==> src/rtl/ram_arbiter_pkg.sv <==
`default_nettype none
// ============================================================================
// Module  : ram_arbiter_pkg
// Brief   : State encoding and default widths shared by the RAM arbiter,
//           the RAM and depp_mem.
// Revision: 1.0 - initial release
// ============================================================================
package ram_arbiter_pkg;

   localparam int DEF_ADDR_WIDTH = 8;
   localparam int DEF_DATA_WIDTH = 8;

   localparam logic [1:0] ST_IDLE = 2'd0;
   localparam logic [1:0] ST_OWN0 = 2'd1;
   localparam logic [1:0] ST_OWN1 = 2'd2;

   typedef enum logic [1:0] {
      S_IDLE = ST_IDLE,
      S_OWN0 = ST_OWN0,
      S_OWN1 = ST_OWN1
   } state_t;

endpackage
`default_nettype wire

==> src/rtl/ram_arb_hold_cnt.sv <==
`default_nettype none
// ============================================================================
// Module  : ram_arb_hold_cnt
// Brief   : Saturating access counter with synchronous clear (clear wins).
// Revision: 1.0 - initial release
// ============================================================================
module ram_arb_hold_cnt #(
   parameter int MAX_HOLD = 16,
   parameter int HOLD_W   = 5
) (
   input  logic              clk,
   input  logic              rst_n,
   input  logic              clr_i,
   input  logic              inc_i,
   output logic [HOLD_W-1:0] cnt_o
);

   localparam logic [HOLD_W-1:0] CNT_MAX = HOLD_W'(MAX_HOLD);

   logic [HOLD_W-1:0] cnt_q;
   logic [HOLD_W-1:0] cnt_d;

   always_comb begin
      cnt_d = cnt_q;
      if (clr_i) begin
         cnt_d = '0;
      end else if (inc_i && (cnt_q != CNT_MAX)) begin
         cnt_d = cnt_q + 1'b1;
      end
   end

   always_ff @(posedge clk or negedge rst_n) begin
      if (!rst_n) begin
         cnt_q <= '0;
      end else begin
         cnt_q <= cnt_d;
      end
   end

   assign cnt_o = cnt_q;

endmodule
`default_nettype wire

==> src/rtl/ram_arbiter.sv <==
`default_nettype none
// ============================================================================
// Module  : ram_arbiter
// Brief   : Two-requester arbiter for a single-port registered-read RAM with a
//           bounded hold per grant. RAM_ARB_RR_EN selects round-robin ties.
// Revision: 1.0 - initial release
// ============================================================================
module ram_arbiter
   import ram_arbiter_pkg::*;
#(
   parameter int ADDR_WIDTH = DEF_ADDR_WIDTH,
   parameter int DATA_WIDTH = DEF_DATA_WIDTH,
   parameter int MAX_HOLD   = 16,
   parameter int HOLD_W     = 5
) (
   input  logic                  clk,
   input  logic                  rst_n,
   input  logic                  m0_req,
   input  logic                  m0_we,
   input  logic [ADDR_WIDTH-1:0] m0_addr,
   input  logic [DATA_WIDTH-1:0] m0_wdata,
   output logic                  m0_ack,
   output logic                  m0_rvalid,
   output logic [DATA_WIDTH-1:0] m0_rdata,
   input  logic                  m1_req,
   input  logic                  m1_we,
   input  logic [ADDR_WIDTH-1:0] m1_addr,
   input  logic [DATA_WIDTH-1:0] m1_wdata,
   output logic                  m1_ack,
   output logic                  m1_rvalid,
   output logic [DATA_WIDTH-1:0] m1_rdata,
   output logic                  ram_we,
   output logic [ADDR_WIDTH-1:0] ram_addr,
   output logic [DATA_WIDTH-1:0] ram_din,
   input  logic [DATA_WIDTH-1:0] ram_dout
);

   state_t            state_q;
   logic              last_owner_q;
   logic              m0_rvalid_q;
   logic              m1_rvalid_q;
   logic [HOLD_W-1:0] hold_cnt_q;
   logic [HOLD_W:0]   hold_sum;
   logic              own_req;
   logic              hold_reach;
   logic              release_own;
   logic              tie_to_m1;

   assign own_req    = ((state_q == S_OWN0) && m0_req) || ((state_q == S_OWN1) && m1_req);
   assign hold_sum   = {1'b0, hold_cnt_q} + {{HOLD_W{1'b0}}, own_req};
   assign hold_reach = (hold_sum >= (HOLD_W + 1)'(MAX_HOLD));

`ifdef RAM_ARB_RR_EN
   assign tie_to_m1 = ~last_owner_q;
`else
   // Ties are fixed-priority to m0; the owner history is only kept.
   assign tie_to_m1 = last_owner_q & 1'b0;
`endif

   always_comb begin
      m0_ack      = 1'b0;
      m1_ack      = 1'b0;
      ram_we      = 1'b0;
      ram_addr    = '0;
      ram_din     = '0;
      release_own = 1'b0;
      case (state_q)
         S_OWN0: begin
            if (m0_req) begin
               m0_ack   = 1'b1;
               ram_we   = m0_we;
               ram_addr = m0_addr;
               ram_din  = m0_wdata;
            end
            release_own = ~m0_req | (m1_req & hold_reach);
         end
         S_OWN1: begin
            if (m1_req) begin
               m1_ack   = 1'b1;
               ram_we   = m1_we;
               ram_addr = m1_addr;
               ram_din  = m1_wdata;
            end
            release_own = ~m1_req | (m0_req & hold_reach);
         end
         default: begin
            release_own = 1'b0;
         end
      endcase
   end

   ram_arb_hold_cnt #(
      .MAX_HOLD (MAX_HOLD),
      .HOLD_W   (HOLD_W)
   ) u_hold_cnt (
      .clk   (clk),
      .rst_n (rst_n),
      .clr_i (release_own || (state_q == S_IDLE)),
      .inc_i (own_req),
      .cnt_o (hold_cnt_q)
   );

   always_ff @(posedge clk or negedge rst_n) begin
      if (!rst_n) begin
         state_q      <= S_IDLE;
         last_owner_q <= 1'b1;
         m0_rvalid_q  <= 1'b0;
         m1_rvalid_q  <= 1'b0;
      end else begin
         m0_rvalid_q <= m0_ack & ~m0_we;
         m1_rvalid_q <= m1_ack & ~m1_we;
         case (state_q)
            S_IDLE: begin
               if (m0_req && m1_req) begin
                  state_q <= tie_to_m1 ? S_OWN1 : S_OWN0;
               end else if (m0_req) begin
                  state_q <= S_OWN0;
               end else if (m1_req) begin
                  state_q <= S_OWN1;
               end
            end
            S_OWN0: begin
               if (release_own) begin
                  last_owner_q <= 1'b0;
                  state_q      <= m1_req ? S_OWN1 : S_IDLE;
               end
            end
            S_OWN1: begin
               if (release_own) begin
                  last_owner_q <= 1'b1;
                  state_q      <= m0_req ? S_OWN0 : S_IDLE;
               end
            end
            default: begin
               state_q <= S_IDLE;
            end
         endcase
      end
   end

   assign m0_rvalid = m0_rvalid_q;
   assign m1_rvalid = m1_rvalid_q;
   assign m0_rdata  = m0_rvalid_q ? ram_dout : '0;
   assign m1_rdata  = m1_rvalid_q ? ram_dout : '0;

endmodule
`default_nettype wire

==> config.mk <==
export PLATFORM = asap7
export DESIGN_NAME = ram_arbiter
export DESIGN_NICKNAME = d
export VERILOG_FILES = /design/src/rtl/ram_arbiter_pkg.sv /design/src/rtl/ram_arb_hold_cnt.sv /design/src/rtl/ram_arbiter.sv
export SDC_FILE = /design/constraint.sdc
export NUM_CORES = 1
export LEC_CHECK = 0
export CAP_MARGIN = 20
export CORE_MARGIN = 1
export CORE_UTILIZATION = 60
export CORNER = BC
export CTS_BUF_LIST = BUFx16f_ASAP7_75t_R
export CTS_CLUSTER_DIAMETER = 20
export DETAILED_ROUTE_END_ITERATION = 6
export DONT_BUFFER_PORTS = 1
export PLACE_DENSITY = 0.81
export SETUP_SLACK_MARGIN = 10.0
export SLEW_MARGIN = 20
export SYNTH_ARGS = -nofsm -noshare
export SYNTH_HDL_FRONTEND = slang
export SYNTH_SLANG_ARGS = --single-unit
==> constraint.sdc <==
# times in ps, capacitances in fF
create_clock -name clk -period 200 [get_ports clk]
set_input_delay 30 -clock clk [delete_from_list [all_inputs] [get_ports clk]]
set_output_delay 30 -clock clk [all_outputs]
set_load 1 [all_outputs]
; Word level (Yosys, flattened, before mapping)
; Cells that the tools add are included.
[word_totals]
reg_bits = 9
in_bits = 46
out_inout_bits = 37
elab_cells = 58
[classes]
addsub = 2
magnitude_cmp = 1
eq_ne = 6
muxes = 26
bitwise_logic = 10
n_reduce_logical = 9
[ops]
columns = op, count
row1 = $mux W8, 6
row2 = $pmux W8 S2, 2
row3 = $mux W2, 6
row4 = $mux W5, 2
row5 = $mux W1, 7
row6 = $add A5 B1 Y6, 1
row7 = $ge A6 B5 Y1 const B, 1
row8 = $pmux W2 S3, 1
row9 = $add A5 B1 Y5 const B, 1
row10 = $ne A5 B5 Y1 const B, 1
row11 = $and A1 B1 Y1, 4
row12 = $logic_and A1 B1 Y1, 4
row13 = $ne A2 B2 Y1 const B, 2
row14 = $ne A4 B3 Y1 const B, 1
row15 = $not A1 Y1, 4
row16 = $pmux W1 S2, 2
row17 = $reduce_and A3 Y1, 1
row18 = $eq A2 B1 Y1 const B, 1
row19 = $eq A2 B2 Y1 const B, 1
row20 = $logic_not A2 Y1, 1
row21 = $logic_or A1 B1 Y1, 2
row22 = $or A1 B1 Y1, 2
row23 = $reduce_bool A2 Y1, 1

; Depth between registers and ports, before layout
; Gate-level depths: netlist of the first run.
[logic_depth]
word_depth = 10
depth_mapped = 6
depth_no_buf = 6

; Modules after synthesis
; From an unflattened synthesis of the first run, not the netlist that was laid out.
[unflattened]
hier_cells = 95
area_unflattened_um2 = 12.466
[modules_own_cells]
columns = mod, n_inst, cells_per_inst, area_each_um2, seq_area_each_um2
row1 = ram_arbiter, 1, 68, 8.296, 1.516
row2 = ram_arb_hold_cnt, 1, 27, 4.170, 1.895

; Worst setup path after synthesis of the first run
; OpenSTA, ideal clock, no wires.
[synth_timing]
path_type = register to output
startpoint = reg state_q[1]
endpoint = out ram_addr[5]
arrival_ps = 150.1
required_time_ps = 170.0
slack_ps = 19.9
path_stages_with_launch = 7
path_buffers = 2
cell_sequence = DFFASRHQNx1 > INVx2 > OR3x2 > INVx2 > BUFx3 > BUFx4f > AO22x2
[synth_between]
elab_chain_len = 2
word_cells_on_any_way = 3
classes_between = eq/ne: 2 / mux: 1
[synth_rtl]
columns = item, line
row1 = from (decl), ram_arbiter.sv:38  ; state_t state_q;
row2 = from (signal assigned), ram_arbiter.sv:115  ; state_q <= tie_to_m1 ? S_OWN1 : S_OWN0;
row3 = from (signal assigned), ram_arbiter.sv:125  ; state_q <= m1_req ? S_OWN1 : S_IDLE;
row4 = from (signal assigned), ram_arbiter.sv:131  ; state_q <= m0_req ? S_OWN0 : S_IDLE;
row5 = $eq A2 B2 Y1 / $eq A2 B1 Y1 (equally long branches), ram_arbiter.sv:67  ; case (state_q)
row6 = $pmux W8 S2 *, ram_arbiter.sv:67
row7 = to (decl), ram_arbiter.sv:33  ; output logic [ADDR_WIDTH-1:0] ram_addr,
; Mark *: on every way between the ends. The rest lies on a longest branch, timed or not.

; Final worst setup path of the first run
[layout_timing]
startpoint = reg state_q[1]
endpoint = reg u_hold_cnt.cnt_q[2] (netlist: u_hold_cnt.cnt_o[2])
[layout_between]
elab_chain_len = 10
word_cells_on_any_way = 17
classes_between = add/sub: 1 / order compare: 1 / eq/ne: 2 / mux: 2 / bitwise: 4 / reduce/logical: 7
[layout_rtl]
columns = item, line
row1 = $eq A2 B1 Y1 / $eq A2 B2 Y1 (equally long branches), "ram_arbiter.sv:49, ram_arbiter.sv:67"
row2 = $logic_and A1 B1 Y1, ram_arbiter.sv:49  ; assign own_req = ((state_q == S_OWN0) && m0_req) || ((state_q == S_OWN1) && m1_req);
row3 = $logic_or A1 B1 Y1, ram_arbiter.sv:49
row4 = $add A5 B1 Y6, ram_arbiter.sv:50  ; assign hold_sum = {1'b0, hold_cnt_q} + {{HOLD_W{1'b0}}, own_req};
row5 = $ge A6 B5 Y1, ram_arbiter.sv:51  ; assign hold_reach = (hold_sum >= (HOLD_W + 1)'(MAX_HOLD));
row6 = $and A1 B1 Y1 (on tied branches), "ram_arbiter.sv:84, ram_arbiter.sv:75"
row7 = $or A1 B1 Y1 (on tied branches), "ram_arbiter.sv:84, ram_arbiter.sv:75"
row8 = $pmux W1 S2, ram_arbiter.sv:67
row9 = $logic_or A1 B1 Y1, ram_arbiter.sv:98  ; .clr_i (release_own || (state_q == S_IDLE)),
row10 = $mux W5 / $reduce_bool A2 Y1 (equally long branches), -
row11 = to (signal assigned), ram_arb_hold_cnt.sv:36  ; cnt_q <= cnt_d;
row12 = to (decl), ram_arb_hold_cnt.sv:20  ; logic [HOLD_W-1:0] cnt_q;
; Several ways; a longest one is shown, not always the timed one.
; A chain may end at the register's enable or synchronous reset.

==> run metrics, run 1 <==
HPWL Detailed 217.5 µm; clock tree buffer depth 2; Worst Reg-to-Reg Cells 6; maxcap violations 0; antenna viol nets, final 0; Skew-Pair Late Insertion Delay 27 ps; placed cell area 12.52 µm²; XOR/XNOR Fraction of Synth Area 0.02753; Sequential Power Share 0.177; NetSw 0.06431 mW; All-Layer GR Usage 0.08581; commonest cells after routing, fill and taps aside AND2x2, AO22x1; PnR worst setup slack 10.62 ps; gpl congestion 0.5185; max-slew violations 0; Worst path slowest cell DFFASRHQNx1; DR WL/cell 2.210 µm; largest family of logic cells by synthesized area compound AO/OA/AOI/OAI gates; synthesized area 11.65 µm²; Synth cell types 26; first-pass GRT wire length 443 µm; Max transition margin 0.8728; Seq/Total Area, Yosys 0.2929; setup tns final 0 ps; vias in the first global route 981; Crit Path Class flip-flop to flip-flop; H-tree Lvls 1; final setup violation count 0; nets@finish 158; combinational power share 0.175; flop-to-flop setup slack 11 ps; total CTS buffers 3; clock sink count 9; Compound-Gate Fraction of Synth Area 0.3342; core footprint 18.90 µm²; Cells after Synth 90; drt via density 7.133; crit path DAT 202 ps; CP max FO 5; Root Driver BUFx16f; worst vdd ir 8.692 mV; largest net degree at the start of global routing 21; final hold violation count 0; CP required 213 ps; adder-cell share of the synthesized area 0; Die ar. 41.04 µm²; Setup crit end kind flip-flop; async set-reset flop share out of synthesis 1.000; internal power 0.2056 mW; total power 0.2699 mW; pre-CTS setup slack 22.97 ps; # DRC 0; clock transition at the registers of the reported paths 6 ps; Initial Util 0.6165; Die X 6.406 µm; crit share post-route 0.9469; critical path cell sequence INVx2 -> OR3x2 -> BUFx6f -> AO211x2 -> XOR2x2 -> AND2x2; number of detailed-route iterations in the first pass 2; status finished clean; Max Freq 5.281 GHz; sw frac 0.2383; CP Launch Type flip-flop; Largest stage delay, worst path 52 ps; Simple-Gate Fraction of Synth Area 0.2616; Reg-to-Reg End u_hold_cnt.cnt_o[2]$_DFFE_PN0P_; io pins 83; number of synthesized register bits 9; worst slew pin tran 40.72 ps; yosys warns 1; PortBufs 0; ant diodes 0; CP endpoint u_hold_cnt.cnt_o[2]$_DFFE_PN0P_; CTS tree built; top_reg_cell synth DFFASRHQNx1; Design Area, Final 14.73 µm²; synthesized area per cell 0.1294 µm²; share of layout cells above drive strength 1 0.5225; RSZ-0062 raised after global routing true; skew final 1.015 ps; DIE HEIGHT 6.406 µm; Vias 1,020; reg2reg start state_q[1]$_DFFE_PN0P_; FP Rows 16; Area growth, synth to finish 26.41%; Leak Pwr 8.290 nW; Hold WC Path Type primary input to async pin; total grt overflow 0; routed wire length 316 µm; initial DRC count 15; Setup crit start state_q[1]$_DFFE_PN0P_; PwrDens 18,330 nW/µm²; post-layout min period 189.4 ps; commonest non-fill, non-tap cell in the layout AND2x2; clock share of power 0.648
-- layer usage --
| metal | wire (µm) | GRT usage | share of wire | vias to the layer above |
|---|---|---|---|---|
| M2 | 77 | 0.1373 | 0.24 | 491 |
| M7 | 0 | 0 | 0 | - |
| M3 | 144 | 0.1736 | 0.46 | 125 |
| M4 | 55 | 0.06224 | 0.17 | 53 |
| M5 | 39 | 0.05021 | 0.12 | 0 |
| M6 | 0 | 0 | 0 | 0 |
| M1 | - | - | - | 351 |
-- area by class of cell --
type | instances | area, µm²
Timing Repair inverter | 1 | 0.07290
Clock inverter | 1 | 0.04374
Sequential cell | 9 | 3.412
Inverter | 11 | 0.5832
Fill cell | 92 | 4.170
Clock buffer | 3 | 0.9623
Tie cell | 9 | 0.3937
Timing Repair Buffer | 12 | 1.064
Tap cell | 32 | 0.9331
Multi-Input combinational cell | 65 | 7.261
-- repair_timing --
action / in CTS / in global routing
hold endpoints to repair: 11 / 0
setup buffers: 5 / 4
endpoints found under the setup margin: 17 / 18
resized for setup: 5 / 0
pin swaps: 3 / 1
hold buffers: 3 / 0
gates cloned: 1 / 0
-- power by group through the flow --
stage | logic [mW] | registers [mW] | clock network [mW]
global route | 0.0492 | 0.0479 | 0.178
detailed placement | 0.0340 | 0.0487 | 0
CTS | 0.0433 | 0.0478 | 0.174
finish | 0.0473 | 0.0477 | 0.175
global placement | 0.0336 | 0.0486 | 0
floorplan | 0.0342 | 0.0482 | 0
-- worst max-delay path, delay by kind of cell, from the launching register on --
kind | cells | cell delay [ps]
flip-flops | 1 | 52
AND/OR/NAND/NOR | 2 | 49
buffers and inverters | 2 | 27
XOR/XNOR | 1 | 25
AO/OA/AOI/OAI | 1 | 20
-- stage by stage --
step             util  std cells  hold WS, ps
3_3_place_gp   0.6628        126        13.30
4_1_cts        0.7608        139        4.075
6_report       0.7793        143        3.868
2_1_floorplan       -         98        13.10
5_1_grt        0.7793        143        3.828
3_5_place_dp   0.6628        126        13.24
-- synthesized netlist by cell type (3+ instances only) --
master       instances  area share
INVx2                3       0.015
INVx1                8       0.030
AO22x2               9        0.11
DFFASRHQNx1          9        0.29
OA211x2              3       0.030
AO21x1               4       0.030
AND2x2              18        0.14
AO22x1              10        0.11
NOR2x1               3       0.023
AND3x1               3       0.023
-- state kept, by name, summed over array words and instances, names as in the netlist --
register and count:
u_hold_cnt.cnt_o 5, state_q 2, m0_rvalid 1, m1_rvalid 1
-- worst min-delay path by stage --
| stage | slack [ps] | end | start | depth (start not counted) |
|---|---|---|---|---|
| after detailed placement | 13 | state_q[1]$_DFFE_PN0P_ | rst_n | 0 |
| after floorplan | 13 | m0_rvalid$_DFF_PN0_ | rst_n | 0 |
| after global placement | 13 | state_q[1]$_DFFE_PN0P_ | rst_n | 0 |
| final | 4 | state_q[1]$_DFFE_PN0P_ | rst_n | 1 |
| after global routing | 4 | state_q[1]$_DFFE_PN0P_ | rst_n | 1 |
| after CTS | 4 | state_q[1]$_DFFE_PN0P_ | rst_n | 1 |
-- cell families after synthesis --
kind of cell / Yosys count
compound gates: 30
xor+xnor: 2
buf+inv: 15
flops: 9
other cells: 1
simple gates: 33
No activity file was read; power rests on OpenSTA's default activity.
==> run 2: changes to the inputs <==
--- a/config.mk
+++ b/config.mk
@@ -14,6 +14,7 @@
 export DETAILED_ROUTE_END_ITERATION = 6
 export DONT_BUFFER_PORTS = 1
 export PLACE_DENSITY = 0.81
+export RECOVER_POWER = 50
 export SETUP_SLACK_MARGIN = 10.0
 export SLEW_MARGIN = 20
 export SYNTH_ARGS = -nofsm -noshare
==> run 2 against run 1 <==
  * Design area hardly changed
  * Critical path type unchanged
  * Combinational power about the same
  * Count of clock-buffer cells in the layout did not move
  * Critical endpoint unchanged
  * Die area stayed put
  * First-iteration DRC count unchanged
  * Utilization shrank 0.077 points
  * Register-to-register slack about the same
  * Clock power is essentially flat
  * Largest power group unchanged
  * Cell count did not move
==> run metrics, run 2 (synthesis results as in run 1) <==
status finished clean; ant diodes 0 (unchanged); CTS tree built; critical path cell sequence INVx2 -> OR3x2 -> BUFx6f -> AO211x2 -> XOR2x2 -> AND2x2; Die X 6.406 µm (unchanged); core footprint 18.90 µm² (unchanged); Max transition margin 0.8728 (unchanged); commonest non-fill, non-tap cell in the layout AND2x2; initial DRC count 15 (unchanged); Area growth, synth to finish 26.29% (about the same); PwrDens 18,330 nW/µm² (about the same); Root Driver BUFx16f; Largest stage delay, worst path 52 ps (about the same); CP required 213 ps (about the same); Skew-Pair Late Insertion Delay 27 ps (about the same); Worst path slowest cell DFFASRHQNx1; HPWL Detailed 217.5 µm (unchanged); drt via density 7.133 (unchanged); CP Launch Type flip-flop; share of layout cells above drive strength 1 0.5225 (unchanged); nets@finish 158 (unchanged); Leak Pwr 8.247 nW (-0.53%); Worst Reg-to-Reg Cells 6 (unchanged); total grt overflow 0 (unchanged); post-layout min period 189.3 ps (-0.02880 ps); gpl congestion 0.5185 (unchanged); All-Layer GR Usage 0.08581 (unchanged); maxcap violations 0 (unchanged); DR WL/cell 2.203 µm (-0.32%); kind of cell adding the most delay to the critical path flip-flops; H-tree Lvls 1 (unchanged); CP max FO 5 (unchanged); clock tree buffer depth 2 (unchanged); commonest cells after routing, fill and taps aside AND2x2, AO22x1; Crit Path Class flip-flop to flip-flop; max-slew violations 0 (unchanged); final hold violation count 0 (unchanged); critical path depth in cells 6 (unchanged); FP Rows 16 (unchanged); worst vdd ir 8.691 mV (about the same); worst slew pin tran 40.72 ps (unchanged); final setup violation count 0 (unchanged); RSZ-0062 raised after global routing true; crit path DAT 202 ps (about the same); placed insts 126 (unchanged); Buf/Inv on CP 2 (unchanged); fin cells 143 (unchanged); PortBufs 0 (unchanged); crit share post-route 0.9467 (about the same); clock sink count 9 (unchanged); setup tns final 0 ps (unchanged); Largest register FFs 5 (unchanged); Die ar. 41.04 µm² (unchanged); vias in the first global route 981 (unchanged); DIE HEIGHT 6.406 µm (unchanged); Initial Util 0.6165 (unchanged); io pins 83 (unchanged); antenna viol nets, final 0 (unchanged); skew final 1.015 ps (-0.00002000 ps); Hold WC Path Type primary input to async pin; Vias 1,020 (unchanged); total CTS buffers 3 (unchanged); largest net degree at the start of global routing 21 (unchanged); first-pass GRT wire length 443 µm (unchanged); clock transition at the registers of the reported paths 6 ps (about the same); number of detailed-route iterations in the first pass 2 (unchanged); # DRC 0 (unchanged); Max Freq 5.281 GHz (about the same); Setup crit end kind flip-flop; routed wire length 315 µm (-0.32%)
==> run 2: cell count changes in the layout (fill, tap and decap cells not counted) <==
cell / change
BUFx3: -1
BUFx2: +1
==> run 2: routing by layer <==
metal / vias up / track usage / wire, µm
M1: 351 / - / -
M2: 491 / 0.1373 / 77
M3: 125 / 0.1736 / 144
M4: 53 / 0.06224 / 55
M5: 0 / 0.05021 / 39
M6: 0 / 0 / 0
M7: - / 0 / 0
==> run 2: path summary, 6_finish.rpt <==
path                                            startpoint                               to  slack [ps]
max                                 state_q[1]$_DFFE_PN0P_  u_hold_cnt.cnt_o[2]$_DFFE_PN0P_          11
min                                                  rst_n           state_q[1]$_DFFE_PN0P_           4
max reg2reg                         state_q[1]$_DFFE_PN0P_  u_hold_cnt.cnt_o[2]$_DFFE_PN0P_          11
min reg2reg                u_hold_cnt.cnt_o[3]$_DFFE_PN0P_  u_hold_cnt.cnt_o[3]$_DFFE_PN0P_          54
max in group asynchronous                            rst_n  u_hold_cnt.cnt_o[0]$_DFFE_PN0P_         187
min in group clk                                     m0_we              m0_rvalid$_DFF_PN0_          11
==> run 2: where the power goes <==
part / total, mW / internal, mW / leakage, nW / switching, mW
Combinational: 0.0472 / 0.0234 / 6.32 / 0.0238
Clock: 0.175 / 0.137 / 0.995 / 0.0375
Sequential: 0.0477 / 0.0446 / 0.930 / 0.00305
==> run 2: timing repair <==
action	in CTS	in global routing
cloned	1	0
hold buffers	3	0
setup endpoints to repair	17	18
gates resized for setup	5	0
setup buffers	5	4
endpoints found under the hold margin	11	0
pin swaps	3	1
==> run 2: worst reg2reg max path, stage by stage, from the launching register on <==
cell and delay, ps:
DFFASRHQNx1 52, INVx2 10, OR3x2 35, BUFx6f 19
AO211x2 21, XOR2x2 25, AND2x2 14
==> run 2: layout make-up <==
| class | count | area (µm²) |
|---|---|---|
| Clock inverter | 1 | 0.04374 |
| Timing Repair Buffer | 12 | 1.050 |
| Fill cell | 93 | 4.184 |
| Clock buffer | 3 | 0.9623 |
| Timing Repair inverter | 1 | 0.07290 |
| Multi-Input combinational cell | 65 | 7.261 |
| Inverter | 11 | 0.5832 |
| Tap cell | 32 | 0.9331 |
| Sequential cell | 9 | 3.412 |
| Tie cell | 9 | 0.3937 |
==> run 2: per-stage QoR <==
step	hold slack [ps]	setup WS [ps]	instance area [µm²]	utilization	power, mW
2_1_floorplan	13.10	19.89	12.00	-	0.08236
3_3_place_gp	13.30	25.66	12.52	0.6628	0.08218
3_5_place_dp	13.24	22.97	12.52	0.6628	0.08272
4_1_cts	4.075	9.943	14.38	0.7608	0.2648
5_1_grt	3.828	6.705	14.71	0.7785	0.2746
6_report	3.868	10.65	14.71	0.7785	0.2697
==> run 3: changes to the inputs <==
--- a/config.mk
+++ b/config.mk
@@ -13,7 +13,7 @@
 export CTS_CLUSTER_DIAMETER = 20
 export DETAILED_ROUTE_END_ITERATION = 6
 export DONT_BUFFER_PORTS = 1
-export PLACE_DENSITY = 0.81
+export PLACE_DENSITY = 0.78
 export RECOVER_POWER = 50
 export SETUP_SLACK_MARGIN = 10.0
 export SLEW_MARGIN = 20
==> run 3 against run 2 <==
  * Sequential share of layout area grew 1.1 points
  * Critical endpoint is now ram_addr[2]
  * Non-clock buffer count shrank 7
  * Maximum frequency grew 1.7%
==> run metrics, run 3 (synthesis results as in run 1) <==
sw frac 0.2348 (-0.003495); number of detailed-route iterations in the first pass 2 (unchanged); DR WL/cell 2.066 µm (-6.2%); HPWL Detailed 229.4 µm (+5.5%); Largest register FFs 5 (unchanged); setup tns final 0 ps (unchanged); Leak Pwr 7.515 nW (-8.9%); share of layout cells above drive strength 1 0.4904 (-0.03214); Crit Path Class flip-flop to primary output; PwrDens 18,660 nW/µm² (+1.8%); internal power 0.2007 mW (-2.3%); CP Launch Type flip-flop; crit share post-route 0.9308 (-0.01590); pre-CTS setup slack 22.28 ps (-0.6912 ps); gpl congestion 0.5054 (-2.5%); Die ar. 41.04 µm² (unchanged); skew final 0.8428 ps (-0.1727 ps); flop-to-flop setup slack 29 ps (+19 ps); PortBufs 0 (unchanged); Skew-Pair Late Insertion Delay 27 ps (about the same); NetSw 0.06159 mW (-4.2%); max-slew violations 0 (unchanged); M4 routed WL 42 µm (-24%); FP Rows 16 (unchanged); initial DRC count 21 (+6); clock transition at the registers of the reported paths 6 ps (about the same); vias in the first global route 988 (+0.71%); total CTS buffers 3 (unchanged); Final Core Density 0.7438 (-0.03472); Max Freq 5.372 GHz (+1.7%); combinational power share 0.158 (-0.017); Reg-to-Reg End u_hold_cnt.cnt_o[2]$_DFFE_PN0P_; # DRC 0 (unchanged); CP required 170 ps (-43 ps); Max transition margin 0.8704 (-0.002331); clock tree buffer depth 2 (unchanged); PnR worst setup slack 13.83 ps (+3.181 ps); CTS tree built; Area growth, synth to finish 20.65%; clock share of power 0.663 (+0.015); nets@finish 151 (-4.4%); Hold WC Path Type primary input to async pin; largest net degree at the start of global routing 21 (unchanged); worst vdd ir 7.549 mV (-13%); CP max FO 20 (+15); DIE HEIGHT 6.406 µm (unchanged); H-tree Lvls 1 (unchanged); maxcap violations 0 (unchanged); top sig layer M5; Worst Reg-to-Reg Cells 5 (-1); final setup violation count 0 (unchanged); Routed M3 length 116 µm (-19%); reg2reg start state_q[1]$_DFFE_PN0P_; drt via density 6.853 (-3.9%); Initial Util 0.6165 (unchanged); first-pass GRT wire length 427 µm (-3.6%); Die X 6.406 µm (unchanged); total grt overflow 0 (unchanged); routed wire length 281 µm (-11%); io pins 83 (unchanged); antenna viol nets, final 0 (unchanged); Vias 932 (-8.6%); Setup crit end kind primary output; clock sink count 9 (unchanged); core footprint 18.90 µm² (unchanged); status finished clean; All-Layer GR Usage 0.08101 (-0.004797); commonest non-fill, non-tap cell in the layout AND2x2; commonest cells after routing, fill and taps aside AND2x2, AO22x1; M2 Wirelength 83 µm (+7.8%); RSZ-0062 raised after global routing false; worst slew pin tran 41.46 ps (+0.7459 ps); ant diodes 0 (unchanged); Root Driver BUFx16f; crit path DAT 156 ps (-46 ps); post-layout min period 186.2 ps (-3.181 ps); Sequential Power Share 0.180 (+0.003); final hold violation count 0 (unchanged)
==> run 3: changes by cell type in the layout (fill, tap and decap cells not counted) <==
cell | previous run | this run
BUFx3 | 7 | 2
BUFx2 | 4 | 3
BUFx6f | 1 | 0
==> run 3: layout make-up <==
| class | count | area, µm² |
|---|---|---|
| timing repair inverter | 1 | 0.07290 |
| clock inverter | 1 | 0.04374 |
| multi-input combinational | 65 | 7.261 |
| tie | 9 | 0.3937 |
| fill | 107 | 4.841 |
| clock buffer | 3 | 0.9623 |
| inverter | 11 | 0.5832 |
| tap | 32 | 0.9331 |
| timing repair buffer | 5 | 0.3937 |
| sequential | 9 | 3.412 |
==> run 3: power groups by stage <==
stage | clock network, mW | logic [mW] | registers (mW)
after floorplan | 0 | 0.0342 | 0.0482
after global placement | 0 | 0.0337 | 0.0486
after detailed placement | 0 | 0.0342 | 0.0487
after CTS | 0.174 | 0.0406 | 0.0471
after global routing | 0.177 | 0.0431 | 0.0473
final | 0.174 | 0.0413 | 0.0472
==> run 3: timing repair <==
item	4_1_cts	5_1_grt
hold buffers	3	0
gates resized for setup	2	3
hold endpoints to repair	11	0
gates cloned	0	1
setup endpoints to repair	17	17
setup buffers	2	0
==> run 3: through the flow <==
step	total power [mW]	instances	hold WS [ps]	area (µm²)
CTS	0.2619	135	3.770	13.95
finish	0.2622	136	4.006	14.06
global placement	0.08223	126	13.28	12.52
detailed placement	0.08299	126	13.23	12.52
global route	0.2676	136	3.642	14.06
floorplan	0.08236	98	13.10	12.00
==> run 3: worst max-delay path by stage <==
stage                                                 end                    from
after global routing                               ram_we  state_q[0]$_DFFE_PN0P_
final                                         ram_addr[2]  state_q[0]$_DFFE_PN0P_
after CTS                                      ram_din[7]  state_q[1]$_DFFE_PN0P_
after global placement    u_hold_cnt.cnt_o[0]$_DFFE_PN0P_  state_q[1]$_DFFE_PN0P_
after floorplan                               ram_addr[5]  state_q[1]$_DFFE_PN0P_
after detailed placement  u_hold_cnt.cnt_o[0]$_DFFE_PN0P_  state_q[1]$_DFFE_PN0P_
==> run 3: per-layer routing <==
metal,vias to the layer above,track usage
M6,0,0
M7,-,0
M5,0,0.06067
M1,337,-
M4,51,0.05612
M2,441,0.1429
M3,103,0.1451
==> run 3: worst max-delay path, stage by stage, from the launching register on <==
cell,delay [ps]
DFFASRHQNx1,46
INVx1,8
OR3x2,32
INVx4,18
AO22x1,24
